===== config.mk =====
export PLATFORM = asap7
export DESIGN_NAME = sump_sample_tx_flat
export DESIGN_NICKNAME = d
export VERILOG_FILES = /design/src/rtl/sump_pkg.sv /design/src/rtl/sump_tx_if.sv /design/src/rtl/sump_baud_gen.sv /design/src/rtl/sump_sample_tx.sv /design/src/flat_wrapper.sv
export SDC_FILE = /design/constraint.sdc
export NUM_CORES = 1
export LEC_CHECK = 0
export BUFFER_PORTS_ARGS = -buffer_cell BUFx4_ASAP7_75t_R
export CELL_PAD_IN_SITES_DETAIL_PLACEMENT = 1
export CELL_PAD_IN_SITES_GLOBAL_PLACEMENT = 1
export CORE_ASPECT_RATIO = 1.1
export CORE_MARGIN = 1
export CORE_UTILIZATION = 48
export CORNER = TC
export CTS_CLUSTER_DIAMETER = 30
export DETAILED_ROUTE_END_ITERATION = 8
export PLACE_DENSITY = 0.84
export SLEW_MARGIN = 5
export SYNTH_ARGS = -nofsm -noshare
export SYNTH_HDL_FRONTEND = slang
export SYNTH_HIERARCHICAL = 1
export SYNTH_MINIMUM_KEEP_SIZE = 0
export SYNTH_SLANG_ARGS = --single-unit

===== constraint.sdc =====
# times in ps, capacitances in fF
create_clock -name clock -period 471 [get_ports clock]
set_input_delay 94.2 -clock clock [delete_from_list [all_inputs] [get_ports clock]]
set_output_delay 94.2 -clock clock [all_outputs]
set_load 1 [all_outputs]

===== src/rtl/sump_pkg.sv =====
// Shared types and helpers for the SUMP sample return-path transmitter.
// Optional ID reply is enabled with SUMP_TX_ID_EN.
package sump_pkg;

  typedef enum logic [2:0] {
    IDLE,
    SCAN,
    START,
    DATA,
    STOP
  } state_e;

  localparam int unsigned BAUD_115200 = 115200;
  localparam int unsigned BAUD_57600  = 57600;
  localparam int unsigned BAUD_38400  = 38400;
  localparam int unsigned BAUD_19200  = 19200;

  localparam int DIV_W = 16;

  localparam logic [31:0] SUMP_ID = 32'h534C4131;

  function automatic int unsigned baud_div(
    input int unsigned clk_hz,
    input logic [1:0]  speed
  );
    int unsigned d;
    case (speed)
      2'b00:   d = clk_hz / BAUD_115200;
      2'b01:   d = clk_hz / BAUD_57600;
      2'b10:   d = clk_hz / BAUD_38400;
      default: d = clk_hz / BAUD_19200;
    endcase
    return d;
  endfunction

  function automatic logic [1:0] low_group(
    input logic [3:0] m
  );
    logic [1:0] g;
    g = 2'd0;
    for (int i = 3; i >= 0; i--) begin
      if (m[i]) g = 2'(i);
    end
    return g;
  endfunction

endpackage


===== src/rtl/sump_tx_if.sv =====
// Request/status bundle between the readout controller and the transmitter.
// sendId exists only when SUMP_TX_ID_EN is defined.
interface sump_tx_if;
  logic [1:0]  speedSwitch;
  logic [3:0]  disabledGroups;
  logic        send;
  logic [31:0] word;
  logic        busy;
  logic        tx;
`ifdef SUMP_TX_ID_EN
  logic        sendId;

  modport master (
    output speedSwitch, disabledGroups,
    output send, word, sendId,
    input  busy, tx
  );

  modport slave (
    input  speedSwitch, disabledGroups,
    input  send, word, sendId,
    output busy, tx
  );
`else
  modport master (
    output speedSwitch, disabledGroups,
    output send, word,
    input  busy, tx
  );

  modport slave (
    input  speedSwitch, disabledGroups,
    input  send, word,
    output busy, tx
  );
`endif
endinterface


===== src/rtl/sump_baud_gen.sv =====
// Bit-period down-counter; holds the divisor latched at send acceptance
// and pulses bit_tick on the last cycle of each bit.
module sump_baud_gen
  import sump_pkg::*;
#(
  parameter int unsigned CLOCK_HZ = 100_000_000
) (
  input  logic       clk,
  input  logic       rst_n,
  input  logic       latch,
  input  logic [1:0] speed,
  input  logic       restart,
  output logic       bit_tick
);

  localparam logic [DIV_W-1:0] D0 =
    DIV_W'(baud_div(CLOCK_HZ, 2'b00));
  localparam logic [DIV_W-1:0] D1 =
    DIV_W'(baud_div(CLOCK_HZ, 2'b01));
  localparam logic [DIV_W-1:0] D2 =
    DIV_W'(baud_div(CLOCK_HZ, 2'b10));
  localparam logic [DIV_W-1:0] D3 =
    DIV_W'(baud_div(CLOCK_HZ, 2'b11));

  logic [DIV_W-1:0] div_q, div_d;
  logic [DIV_W-1:0] cnt_q, cnt_d;
  logic [DIV_W-1:0] sel;

  always_comb begin
    sel = D0;
    case (speed)
      2'b00:   sel = D0;
      2'b01:   sel = D1;
      2'b10:   sel = D2;
      default: sel = D3;
    endcase
  end

  always_comb begin
    div_d = latch ? sel : div_q;
    cnt_d = cnt_q - 1'b1;
    if (restart || cnt_q == '0) begin
      cnt_d = div_q - 1'b1;
    end
  end

  always_ff @(posedge clk) begin
    if (!rst_n) begin
      div_q <= D0;
      cnt_q <= '0;
    end else begin
      div_q <= div_d;
      cnt_q <= cnt_d;
    end
  end

  assign bit_tick = (cnt_q == '0);

endmodule


===== src/rtl/sump_sample_tx.sv =====
// SUMP sample word transmitter: 8N1 bytes, LSB group first, skipping
// disabled groups. SUMP_TX_ID_EN adds the sendId "1ALS" reply.
module sump_sample_tx
  import sump_pkg::*;
#(
  parameter int unsigned CLOCK_HZ = 100_000_000,
  parameter int unsigned MIN_DIV  = 4
) (
  input logic       clock,
  input logic       reset_n,
  sump_tx_if.slave  bus
);

  if (baud_div(CLOCK_HZ, 2'b00) < MIN_DIV) begin : g_div_chk
    $error("sump_sample_tx: bit period below MIN_DIV");
  end

  state_e      state_q, state_d;
  logic [31:0] word_q, word_d;
  logic [3:0]  mask_q, mask_d;
  logic [7:0]  shift_q, shift_d;
  logic [2:0]  bit_q, bit_d;
  logic        tx_q, tx_d;
  logic        latch;
  logic        restart;
  logic        bit_tick;
  logic [1:0]  grp;

  sump_baud_gen #(
    .CLOCK_HZ (CLOCK_HZ)
  ) u_baud (
    .clk      (clock),
    .rst_n    (reset_n),
    .latch    (latch),
    .speed    (bus.speedSwitch),
    .restart  (restart),
    .bit_tick (bit_tick)
  );

  always_comb begin
    state_d = state_q;
    word_d  = word_q;
    mask_d  = mask_q;
    shift_d = shift_q;
    bit_d   = bit_q;
    tx_d    = tx_q;
    latch   = 1'b0;
    restart = 1'b0;
    grp     = low_group(mask_q);
    unique case (state_q)
      IDLE: begin
        tx_d = 1'b1;
`ifdef SUMP_TX_ID_EN
        if (bus.sendId) begin
          word_d  = SUMP_ID;
          mask_d  = 4'hF;
          latch   = 1'b1;
          state_d = SCAN;
        end else if (bus.send) begin
          word_d  = bus.word;
          mask_d  = ~bus.disabledGroups;
          latch   = 1'b1;
          state_d = SCAN;
        end
`else
        if (bus.send) begin
          word_d  = bus.word;
          mask_d  = ~bus.disabledGroups;
          latch   = 1'b1;
          state_d = SCAN;
        end
`endif
      end
      SCAN: begin
        if (mask_q == 4'h0) begin
          state_d = IDLE;
        end else begin
          mask_d[grp] = 1'b0;
          shift_d     = word_q[{grp, 3'b000} +: 8];
          bit_d       = 3'd0;
          restart     = 1'b1;
          tx_d        = 1'b0;
          state_d     = START;
        end
      end
      START: begin
        if (bit_tick) begin
          tx_d    = shift_q[0];
          state_d = DATA;
        end
      end
      DATA: begin
        if (bit_tick) begin
          if (bit_q == 3'd7) begin
            tx_d    = 1'b1;
            state_d = STOP;
          end else begin
            bit_d   = bit_q + 3'd1;
            shift_d = shift_q >> 1;
            tx_d    = shift_q[1];
          end
        end
      end
      STOP: begin
        if (bit_tick) state_d = SCAN;
      end
      default: state_d = IDLE;
    endcase
  end

  always_ff @(posedge clock) begin
    if (!reset_n) begin
      state_q <= IDLE;
      word_q  <= '0;
      mask_q  <= '0;
      shift_q <= '0;
      bit_q   <= '0;
      tx_q    <= 1'b1;
    end else begin
      state_q <= state_d;
      word_q  <= word_d;
      mask_q  <= mask_d;
      shift_q <= shift_d;
      bit_q   <= bit_d;
      tx_q    <= tx_d;
    end
  end

  assign bus.busy = (state_q != IDLE);
  assign bus.tx   = tx_q;

endmodule


===== src/flat_wrapper.sv =====
// flat-port wrapper written by rule: the top's interface ports become plain ports
module sump_sample_tx_flat import sump_pkg::*;
#(
  parameter int unsigned CLOCK_HZ = 100_000_000,
  parameter int unsigned MIN_DIV  = 4
)
  (clock, reset_n, bus_speedSwitch, bus_disabledGroups, bus_send, bus_word, bus_busy, bus_tx);
  sump_tx_if bus_i ();
  input logic clock;
  input logic reset_n;
  input wire logic [$bits(bus_i.speedSwitch)-1:0] bus_speedSwitch;
  input wire logic [$bits(bus_i.disabledGroups)-1:0] bus_disabledGroups;
  input wire logic [$bits(bus_i.send)-1:0] bus_send;
  input wire logic [$bits(bus_i.word)-1:0] bus_word;
  output wire logic [$bits(bus_i.busy)-1:0] bus_busy;
  output wire logic [$bits(bus_i.tx)-1:0] bus_tx;
  assign bus_i.speedSwitch = bus_speedSwitch;
  assign bus_i.disabledGroups = bus_disabledGroups;
  assign bus_i.send = bus_send;
  assign bus_i.word = bus_word;
  assign bus_busy = bus_i.busy;
  assign bus_tx = bus_i.tx;
  sump_sample_tx #(.CLOCK_HZ(CLOCK_HZ), .MIN_DIV(MIN_DIV)) u_core (.clock(clock), .reset_n(reset_n), .bus(bus_i));
endmodule

# == Yosys cells after proc, flatten, opt, wreduce, memory -nomap -nowiden ==
# Index checks and enable logic that the tools add are counted.
# totals
reg_bits,83
inputBits,41
out_inout_bits,2
word_cells,81
# classes
add_sub_neg,3
order_cmp,2
eq_ne,14
shifts,1
n_mux,35
bitwise,3
reduce_logical,15
# op_table
cell,count
$pmux 13 s3,1
$shiftx 32x6->8,1
$sub 16x1->16 const B,2
$mux 3,8
$mux 8,3
$logic_not 16->1,1
$mux 16,1
$pmux 8 s2,1
$pmux 3 s5,1
$mux 2,5
$mux 1,9
$mux 4,2
$ne 2x1->1 const B,4
$not 4->4,2
$pmux 4 s2,1
$reduce_and 4->1,2
$eq 3x2->1 const B,2
$eq 3x3->1 const B,2
$ne 2x2->1 const B,3
$pmux 3 s2,1
$reduce_and 5->1,1
$and 4x4->4,1
$logic_not 4->1,1
$pmux 1 s4,1
16 further kinds,17

# == Longest topological paths before layout ==
# Gate-level depths: netlist of run 1.
# depth
depth_word,12
mapped_depth,12

# == Cells and area by module ==
# The synthesis of run 1 kept the hierarchy.
# by_module_without_submodules
mod,n_inst,cells_per_inst,area_each_um2
sump_sample_tx,1,278,37.325
sump_baud_gen,1,157,20.616

# == Worst setup path before layout of run 1 ==
# Ideal clock, no wire load.
# synth_path
path_type,reg2reg
from,register u_core.mask_q[0]
to,register u_core.u_baud.cnt_q[13]
t_arrival_ps,384.3
required_ps,465.3
path_slack_ps,81.1
path_stages_with_launch,12
synth_period_minus_slack_ps,389.9
path_cell_list,DFFHQNx1 > BUFx6f > AND4x2 > OR4x1 > INVx1 > INVx1 > OA211x2 > AO21x2 > OA211x2 > BUFx6f > OA211x2 > OA21x2
# synth_between
elab_chain_len,5
# synth_rtl
element,line_no,source
from (decl),sump_sample_tx.sv:20,"logic [3:0] mask_q, mask_d;"
from (signal assigned),sump_sample_tx.sv:122,mask_q <= mask_d;
$logic_not 4->1,sump_sample_tx.sv:75,if (mask_q == 4'h0) begin
$mux 1,sump_sample_tx.sv:75,
$mux 1,sump_sample_tx.sv:50,unique case (state_q)
via u_core.restart,sump_sample_tx.sv:25,logic restart;
$logic_or 1x1->1,sump_baud_gen.sv:42,if (restart || cnt_q == '0) begin
$mux 16,sump_baud_gen.sv:42,
to (signal assigned),sump_baud_gen.sv:53,cnt_q <= cnt_d;
to (decl),sump_baud_gen.sv:26,"logic [DIV_W-1:0] cnt_q, cnt_d;"
# The timed path passes the listed nets, and every way through them passes these cells.
# A chain may end at the register's enable or synchronous reset.

# == Worst setup path in the final report of run 1 ==
# layout_path
from,register u_core.mask_q[2]
to,register u_core.u_baud.cnt_q[13]
# The elaborated chain is that of the path after synthesis.

==> reports/metrics.cfg, run 1 <==
[floorplan]
die_area_um2 = 169
start_util_pct = 49.0
rows = 42
io-pin-count = 43
core_um2 = 118
die_w_um = 12.5
die_height_um = 13.5

[synthesis]
syn_avg_cell_area_um2 = 0.133
netlist_instances = 435
ys_seq_area_share_pct = 38.2
ys.flop_type = DFFHQNx1
yosysWarnings = 34
netlist_area_um2 = 57.9
async_flop_share_pct = 0
synth_nets = 476
ys_ff_latch = 76
yosysUniqueCellTypes = 37

[placed_design]
place_ws_ps = 50.0
gp_congestion = 0.557
portBuffers = 42
place_hpwl_um = 805

[clocking]
cts.clk_slew.worst_paths_ps = 27
holdBufCountCts = 0
cts_made_buffers = 9
cts_tree = done
clockBufferDepth = 2
worstSkewPairLatency_ps = 65
cts_resized = 0
clock_sinks = 76
postCtsSetupBuffers = 0
htreeDepth = 3
clockRootBuffer = BUFx4

[drt]
via_count = 4017
ant_nets = 0
dr_wl_m3_um = 531
drtPass1Iterations = 4
wirelength_m2_um = 470
wl_um = 1120
drc = 0
wl_m4_um = 79
via_per_inst = 7.24
wl_per_cell_um = 2.02
initialDrtViolationCount = 109

[grt]
grt_pass1_vias = 3906
grt_pass1_wl_um = 1840
grt-ovfl-total = 0
grt_max_degree = 63
grt_usage_pct = 8.56

[timing]
finalCritPeriodShare_pct = 92.0
slew_violations = 0
finalCriticalPeriod_ps = 433
fmax_mhz = 2310
tightest_slew_ps = 144
finClkSkew_ps = 5.08
hold_violations = 0
tns_ps = 0
relSlewSlack_pct = 55.1
finalWorstSetupSlack_ps = 37.7
rsz0062_at_grt = false
finalSetupViolations = 0

[cells_and_area]
antenna_cells = 0
final_common_cell = DFFHQNx1
areaGrowthSynthToFinish_pct = 11.4
drive_gt1_share_pct = 44.2
mostFrequentLayoutCells = DFFHQNx1 (76), BUFx4 (51), OA211x2 (50), NAND2x1 (45), AND2x2 (33)
nets = 507

[pwr]
power_mw = 0.682
power_leakage_nw = 56.4
power_density_mw_per_mm2 = 10600
peakVddDrop_uv = 5130

[critical_path]
critPathCaptureType = flip-flop
crit_fanout = 20
cp_data_required_time_ps = 531
startpoint_type = flip-flop
worstPathArrival_ps = 493
path_class = flip-flop to flip-flop

[hold_path]
hp-class = flip-flop to flip-flop

[outcome]
status = finished, final reports clean

[flow_run]
cap_violations = 0

==> metrics by stage <==
step	utilization (%)	cell area, µm²	hold slack [ps]	instances
6_report	54.6	64.6	55.8	555
2_1_floorplan	-	57.9	53.1	435
4_1_cts	54.6	64.6	56.3	555
3_3_place_gp	53.1	62.7	55.7	539
3_5_place_dp	53.1	62.7	56.6	539
5_1_grt	54.6	64.6	55.5	555
==> worst max-delay path, stage by stage, from the launching register on <==
cell and delay [ps]:
DFFHQNx1 59, AND4x2 45, OR4x1 35, INVx1 27, INVx1 30, OAI21x1 59, AO21x2 54, AND3x1 40
OA211x2 50, OA21x2 25
==> sequential cells by signal, indices dropped and copies added (netlist names) <==
| signal | count |
|---|---|
| u_core/word_q | 32 |
| u_core/u_baud/cnt_q | 16 |
| u_core/bit_q | 3 |
| u_core/mask_q | 4 |
| u_core/u_baud/div_q | 9 |
| u_core/shift_q | 8 |
| u_core/state_q | 3 |
| u_core/bus.tx | 1 |
==> worst paths after layout <==
kind / start / to / slack [ps] / cells after the start
worst max-delay path: u_core/mask_q[2] / u_core/u_baud/cnt_q[13] / 38 / 9
worst min register to register: u_core/u_baud/div_q[8] / u_core/u_baud/div_q[8] / 56 / 1
worst max register to register: u_core/mask_q[2] / u_core/u_baud/cnt_q[13] / 38 / 9
worst min-delay path: u_core/u_baud/div_q[8] / u_core/u_baud/div_q[8] / 56 / 1
==> synth_stat cells, types with 2 or more instances <==
library cell,n,area (µm²)
AO21x1,25,2.19
NAND3x1,2,0.321
BUFx6f,6,0.875
OR5x1,6,0.700
AO221x1,2,0.292
OR3x1,17,1.49
AND3x2,2,0.204
OA31x2,5,1.09
AO32x1,4,0.467
INVx1,23,1.01
AO21x2,2,0.204
NAND2x1,45,3.94
OAI21x1,13,1.52
INVx2,3,0.175
AND4x1,2,0.204
AND2x2,33,2.89
DFFHQNx1,76,22.2
AO22x1,2,0.262
OA21x2,22,2.25
AND3x1,25,2.19
AOI21x1,4,0.467
NOR2x1,5,0.437
XNOR2x2,9,1.44
OA211x2,50,5.83
AOI211x1,4,0.700
OR4x1,3,0.306
BUFx2,19,1.39
AOI221x1,2,0.408
OAI22x1,2,0.292
AND4x2,3,0.350
BUFx3,4,0.350
OR2x2,10,0.875
==> power breakdown <==
group | internal, mW | switching, mW | total (mW)
Combinational | 0.154 | 0.133 | 0.287
Clock | 0.0685 | 0.0673 | 0.136
Sequential | 0.237 | 0.0218 | 0.259
==> area by class of cell <==
| cell class | instances | area, µm² |
|---|---|---|
| clock buffer | 14 | 1.72 |
| clock inverter | 2 | 0.146 |
| fill | 818 | 53.6 |
| inverter | 26 | 1.18 |
| multi-input combinational | 303 | 31.9 |
| sequential | 76 | 22.2 |
| tap | 84 | 2.45 |
| timing repair buffer | 50 | 5.04 |
==> cell families after synthesis <==
logic type / Yosys count / share of synthesized area, %
and+or+nand+nor: 156 / 24.7
DFF: 76 / 38.2
xor gates and xnor gates: 9 / 2.49
AOI/OAI and AO/OA: 138 / 27.8
buffers and inverters: 56 / 6.74
==> layer usage <==
metal  share of wire [%]  global-route usage (%)
M7                     0                       0
M6                     0                       0
M5                   3.6                    3.25
M4                   7.0                    2.52
M3                    47                    15.9
M2                    42                    20.4
Power figures use the tool's default switching activity.
==> inputs of run 2 (changes only) <==
--- a/config.mk
+++ b/config.mk
@@ -8,7 +8,7 @@
 export BUFFER_PORTS_ARGS = -buffer_cell BUFx4_ASAP7_75t_R
 export CELL_PAD_IN_SITES_DETAIL_PLACEMENT = 1
 export CELL_PAD_IN_SITES_GLOBAL_PLACEMENT = 1
-export CORE_ASPECT_RATIO = 1.1
+export CORE_ASPECT_RATIO = 2
 export CORE_MARGIN = 1
 export CORE_UTILIZATION = 48
 export CORNER = TC
==> run 2 against run 1 <==
Effect of this change:
- sequential share of layout area is 0.91 points lower
- non-clock buffer count stayed put
- combinational power increased by 2%
- flip-flop and latch count stayed put
- final cell count grew 5.4%
- critical path depth did not move
- global-route usage grew 0.55 points
- routed wire length rose by 13%
- count of clock-buffer cells in the layout decreased by 3
- largest power group unchanged
- clock skew fell by 0.46 ps
- worst setup slack worse by 15 ps
==> reports/metrics.cfg, run 2 (synthesis results as in run 1) <==
[clocking]
clockBufferDepth = 2  ; unchanged
cts_tree = done
postCtsSetupBuffers = 0  ; unchanged
cts.clk_slew.worst_paths_ps = 29  ; +2 ps
clock_sinks = 76  ; unchanged
htreeDepth = 3  ; unchanged
cts_made_buffers = 9  ; unchanged
cts_resized = 0  ; unchanged
clockRootBuffer = BUFx4
worstSkewPairLatency_ps = 65  ; about the same
holdBufCountCts = 0  ; unchanged

[floorplan]
rows = 57  ; +36%
die_w_um = 9.77  ; -22%
core_um2 = 119  ; +0.56%
io-pin-count = 43  ; unchanged
start_util_pct = 48.8  ; -0.27 points
die_height_um = 17.5  ; +30%
die_area_um2 = 171  ; +1.5%

[timing]
finalSetupViolations = 0  ; unchanged
relSlewSlack_pct = 54.1  ; -1.1 points
hold_violations = 0  ; unchanged
slew_violations = 0  ; unchanged
holdWs_ps = 57.5  ; +1.71 ps
finalCritPeriodShare_pct = 95.1  ; +3.1 points
tns_ps = 0  ; unchanged
fmax_mhz = 2230  ; -3.2%
finClkSkew_ps = 4.62  ; -0.461 ps
tightest_slew_ps = 147  ; +3.40 ps
finalCriticalPeriod_ps = 448  ; +14.5 ps
rsz0062_at_grt = false

[grt]
grt_pass1_wl_um = 1980  ; +7.4%
grt_pass1_vias = 4169  ; +6.7%
grt-ovfl-total = 0  ; unchanged
grt_usage_pct = 9.11  ; +0.55 points
grt_max_degree = 68  ; +7.9%

[hold_path]
whs_path_depth = 1  ; unchanged
hp-start = u_core/u_baud/div_q[8]
hp-class = flip-flop to flip-flop
min_to = u_core/u_baud/div_q[8]

[cells_and_area]
antenna_cells = 0  ; unchanged
fin_area_um2 = 66.3  ; +2.7%
multi_input_area_um2 = 31.9  ; unchanged
drive_gt1_share_pct = 44.2  ; unchanged
fin_cells = 585  ; +5.4%
fill_cells = 821  ; +0.37%
seq_area_um2 = 22.2  ; unchanged
regMostFlops = u_core/word_q
mostFrequentLayoutCells = DFFHQNx1 (76), BUFx4 (51), OA211x2 (50), NAND2x1 (45), AND2x2 (33)
final_common_cell = DFFHQNx1
areaGrowthSynthToFinish_pct = 14.5
largest_reg_flops = 32  ; unchanged
nets = 507  ; unchanged
reg.largest.list = u_core/word_q x32, u_core/u_baud/cnt_q x16, u_core/u_baud/div_q x9

[drt]
wl_m4_um = 56  ; -29%
wl_um = 1270  ; +13%
wl_per_cell_um = 2.17  ; +7.4%
initialDrtViolationCount = 87  ; -20%
via_per_inst = 6.94  ; -4.1%
ant_nets = 0  ; unchanged
wirelength_m2_um = 410  ; -13%
dr_wl_m3_um = 760  ; +43%
drtPass1Iterations = 4  ; unchanged
via_count = 4062  ; +1.1%
drc = 0  ; unchanged

[critical_path]
r2r_setup_slack_ps = 23  ; -15 ps
crit_fanout = 20  ; unchanged
critPathCaptureType = flip-flop
path_class = flip-flop to flip-flop
worstRegToRegCells = 9  ; unchanged
startpoint_type = flip-flop
reg2reg_from = u_core/mask_q[2]
cp_data_required_time_ps = 533  ; +3 ps
worstPathArrival_ps = 510  ; +17 ps
reg2reg_to = u_core/u_baud/cnt_q[13]

[flow_run]
cap_violations = 0  ; unchanged

[placed_design]
dp_cells = 569  ; +5.6%
gp_congestion = 0.558  ; +0.13%
portBuffers = 42  ; unchanged
dpl_cell_area_um2 = 63.6  ; +1.4%
place_hpwl_um = 942  ; +17%

[pwr]
peakVddDrop_uv = 2500  ; -51%
power_density_mw_per_mm2 = 10800  ; +2.3%
power_mw = 0.716  ; +5.0%
power_leakage_nw = 57.2  ; +1.5%

[outcome]
status = finished, final reports clean

-- run 2: changes by cell type in the layout (fill, tap and decap cells not counted), sizes merged --
cell     change
BUF          -3
CKINVDC      +2
INV          +1
-- run 2: how the worst max path moves through the flow --
stage                              end  slack [ps]  depth (start not counted)              from
2_1_floorplan  u_core/u_baud/cnt_q[13]          81                         11  u_core/mask_q[0]
3_3_place_gp   u_core/u_baud/cnt_q[13]          51                          9  u_core/mask_q[3]
3_5_place_dp   u_core/u_baud/cnt_q[13]          35                          9  u_core/mask_q[2]
4_1_cts        u_core/u_baud/cnt_q[13]          27                          9  u_core/mask_q[2]
5_1_grt        u_core/u_baud/cnt_q[13]          10                          9  u_core/mask_q[2]
6_report       u_core/u_baud/cnt_q[13]          23                          9  u_core/mask_q[2]
-- run 2: critical path, stage by stage (launching register included) --
cell and delay [ps]:
DFFHQNx1 61, AND4x2 46, OR4x1 37, INVx1 30
INVx1 34, OAI21x1 62, AO21x2 55, AND3x1 40
OA211x2 50, OA21x2 25
-- run 2: cell type report --
class                      instances  share of cell area (%)
inverter                          26                    1.78
multi-input combinational        303                    48.0
sequential                        76                    33.4
tap                              114                    5.01
timing repair buffer              50                    7.60
clock inverter                     5                    1.45
clock buffer                      11                    2.70
-- run 2: layer usage --
layer | share of wire, % | global-route usage (%)
M3 | 60 | 23.1
M4 | 4.4 | 2.15
M7 | 0 | 0
M6 | 0 | 0
M5 | 3.5 | 2.98
M2 | 32 | 15.2
-- run 2: report_power, final --
part           switching [mW]  total, mW  leakage [nW]  internal, mW
combinational           0.140      0.294          37.0         0.154
clock                  0.0791      0.163          3.18        0.0838
sequential             0.0226      0.260          17.0         0.237
total                   0.241      0.716          57.2         0.475
-- run 2: stage by stage --
stage | utilization (%) | setup WS, ps
3_5_place_dp | 53.5 | 34.8
3_3_place_gp | 53.5 | 51.4
4_1_cts | 55.8 | 27.2
5_1_grt | 55.8 | 10.4
2_1_floorplan | - | 81.1
6_report | 55.8 | 23.1
==> inputs of run 3 (changes only) <==
--- a/config.mk
+++ b/config.mk
@@ -14,7 +14,9 @@
 export CORNER = TC
 export CTS_CLUSTER_DIAMETER = 30
 export DETAILED_ROUTE_END_ITERATION = 8
+export MAX_ROUTING_LAYER = M5
 export PLACE_DENSITY = 0.84
+export SETUP_SLACK_MARGIN = 10.0
 export SLEW_MARGIN = 5
 export SYNTH_ARGS = -nofsm -noshare
 export SYNTH_HDL_FRONTEND = slang
==> run 3 against run 2 <==
Effect of this change:
- fmax up 1.1%
- sequential share of layout area up 0.10 points
- non-clock buffer count unchanged
- utilization down 0.17 points
- first-iteration DRC count up 2.3%
- worst setup slack better by 4.7 ps
- critical endpoint unchanged
- largest power group unchanged
==> reports/metrics.cfg, run 3 (synthesis results as in run 1) <==
[critical_path]
critPathCaptureType = flip-flop
startpoint_type = flip-flop
worstPathArrival_ps = 504  ; -6 ps
slowest_delay_ps = 60  ; -2 ps
cp_slowest_cell = OAI21x1
cpMostUsedCell = INVx1
cp_data_required_time_ps = 532  ; -2 ps
worstRegToRegCells = 9  ; unchanged
path_buf_inv = 2  ; unchanged
cp.depth = 9  ; unchanged
crit_fanout = 20  ; unchanged
cp_top_family = compound AO/OA/AOI/OAI gates
path_class = flip-flop to flip-flop
crit_chain = AND4x2 -> OR4x1 -> INVx1 -> INVx1 -> OAI21x1 -> AO21x2 -> AND3x1 -> OA211x2 -> OA21x2

[hold_path]
hp-class = flip-flop to flip-flop
whs_path_depth = 1  ; unchanged

[floorplan]
rows = 57  ; unchanged
io-pin-count = 43  ; unchanged
die_w_um = 9.77  ; unchanged
start_util_pct = 48.8  ; unchanged
die_area_um2 = 171  ; unchanged
die_height_um = 17.5  ; unchanged
core_um2 = 119  ; unchanged

[cells_and_area]
fin_cells = 585  ; unchanged
reg.largest.list = u_core/word_q x32, u_core/u_baud/cnt_q x16, u_core/u_baud/div_q x9
areaGrowthSynthToFinish_pct = 14.1
mostFrequentLayoutCells = DFFHQNx1 (76), BUFx4 (51), OA211x2 (50), NAND2x1 (45), AND2x2 (33)
largest_reg_flops = 32  ; unchanged
final_common_cell = DFFHQNx1
drive_gt1_share_pct = 44.2  ; unchanged
regMostFlops = u_core/word_q
fill_cells = 818  ; -0.37%
nets = 507  ; unchanged
antenna_cells = 0  ; unchanged
utilization_pct = 55.6  ; -0.17 points

[placed_design]
place_hpwl_um = 943  ; about the same
gp_congestion = 0.594  ; +6.4%
place_ws_ps = 37.3  ; +2.51 ps
dp_cells = 569  ; unchanged
portBuffers = 42  ; unchanged

[timing]
finalSetupViolations = 0  ; unchanged
finalWorstSetupSlack_ps = 27.8  ; +4.73 ps
tightest_slew_ps = 142  ; -5.40 ps
tns_ps = 0  ; unchanged
slew_violations = 0  ; unchanged
fmax_mhz = 2260  ; +1.1%
finalCriticalPeriod_ps = 443  ; -4.73 ps
relSlewSlack_pct = 55.7  ; +1.7 points
hold_violations = 0  ; unchanged
rsz0062_at_grt = false
finClkSkew_ps = 4.73  ; +0.104 ps
finalCritPeriodShare_pct = 94.1  ; -1.0 points

[pwr]
power_leakage_nw = 56.9  ; -0.63%
power_mw = 0.702  ; -2.0%
power_density_mw_per_mm2 = 10600  ; -1.7%
peakVddDrop_uv = 2910  ; +16%

[drt]
wl_um = 1250  ; -2.0%
ant_nets = 0  ; unchanged
drtPass1Iterations = 3  ; -1
drc = 0  ; unchanged
wl_per_cell_um = 2.13  ; -2.0%
initialDrtViolationCount = 89  ; +2.3%
via_count = 4000  ; -1.5%
via_per_inst = 6.84  ; -1.5%

[grt]
grt_use_m3_pct = 22.3  ; -0.88 points
busiest_layer = M3
grt_usage_pct = 11.8  ; +2.7 points
grt_max_degree = 68  ; unchanged
grt-ovfl-total = 0  ; unchanged
grtUsagem4_pct = 2.27  ; +0.12 points
grt_use_m2_pct = 15.8  ; +0.55 points
grt_pass1_wl_um = 1960  ; -1.2%
grt_pass1_vias = 4078  ; -2.2%

[clocking]
cts_resized = 0  ; unchanged
clock_sinks = 76  ; unchanged
holdBufCountCts = 0  ; unchanged
cts_tree = done
clockRootBuffer = BUFx4
cts_made_buffers = 9  ; unchanged
clockBufferDepth = 2  ; unchanged
htreeDepth = 3  ; unchanged
worstSkewPairLatency_ps = 65  ; about the same
postCtsSetupBuffers = 0  ; unchanged
cts.clk_slew.worst_paths_ps = 28  ; about the same

[flow_run]
cap_violations = 0  ; unchanged

[outcome]
status = finished, final reports clean

[run 3: worst paths after layout]
kind	startpoint	to	slack, ps
max	u_core/mask_q[2]	u_core/u_baud/cnt_q[13]	28
min	u_core/u_baud/div_q[8]	u_core/u_baud/div_q[8]	58
max reg2reg	u_core/mask_q[2]	u_core/u_baud/cnt_q[13]	28
min reg2reg	u_core/u_baud/div_q[8]	u_core/u_baud/div_q[8]	58
[run 3: layout make-up]
cell class | instances | area [µm²] | area share, %
multi-input cells | 303 | 31.9 | 48.2
flip-flops and latches | 76 | 22.2 | 33.5
repair buffers | 50 | 5.04 | 7.63
well taps | 114 | 3.32 | 5.03
clock buffers | 11 | 1.56 | 2.36
inverters | 26 | 1.18 | 1.79
clock inverters | 5 | 0.991 | 1.50
[run 3: through the flow]
stage                     hold slack, ps  cell area [µm²]
after detailed placement            57.3             63.6
after CTS                           56.8             66.1
after global routing                55.0             66.1
after floorplan                     53.1             57.9
after global placement              55.8             63.6
final                               57.5             66.1
[run 3: power by group]
part           internal, mW  switching (mW)  leakage [nW]
sequential            0.237          0.0225          17.0
combinational         0.154           0.138          37.0
clock                0.0721          0.0787          2.83
[run 3: metal layers]
layer / vias to the layer above / routed length (µm)
M1: 1615 / -
M2: 2219 / 414
M3: 127 / 730
M4: 39 / 47
M5: 0 / 52
M6: 0 / 0
M7: - / 0
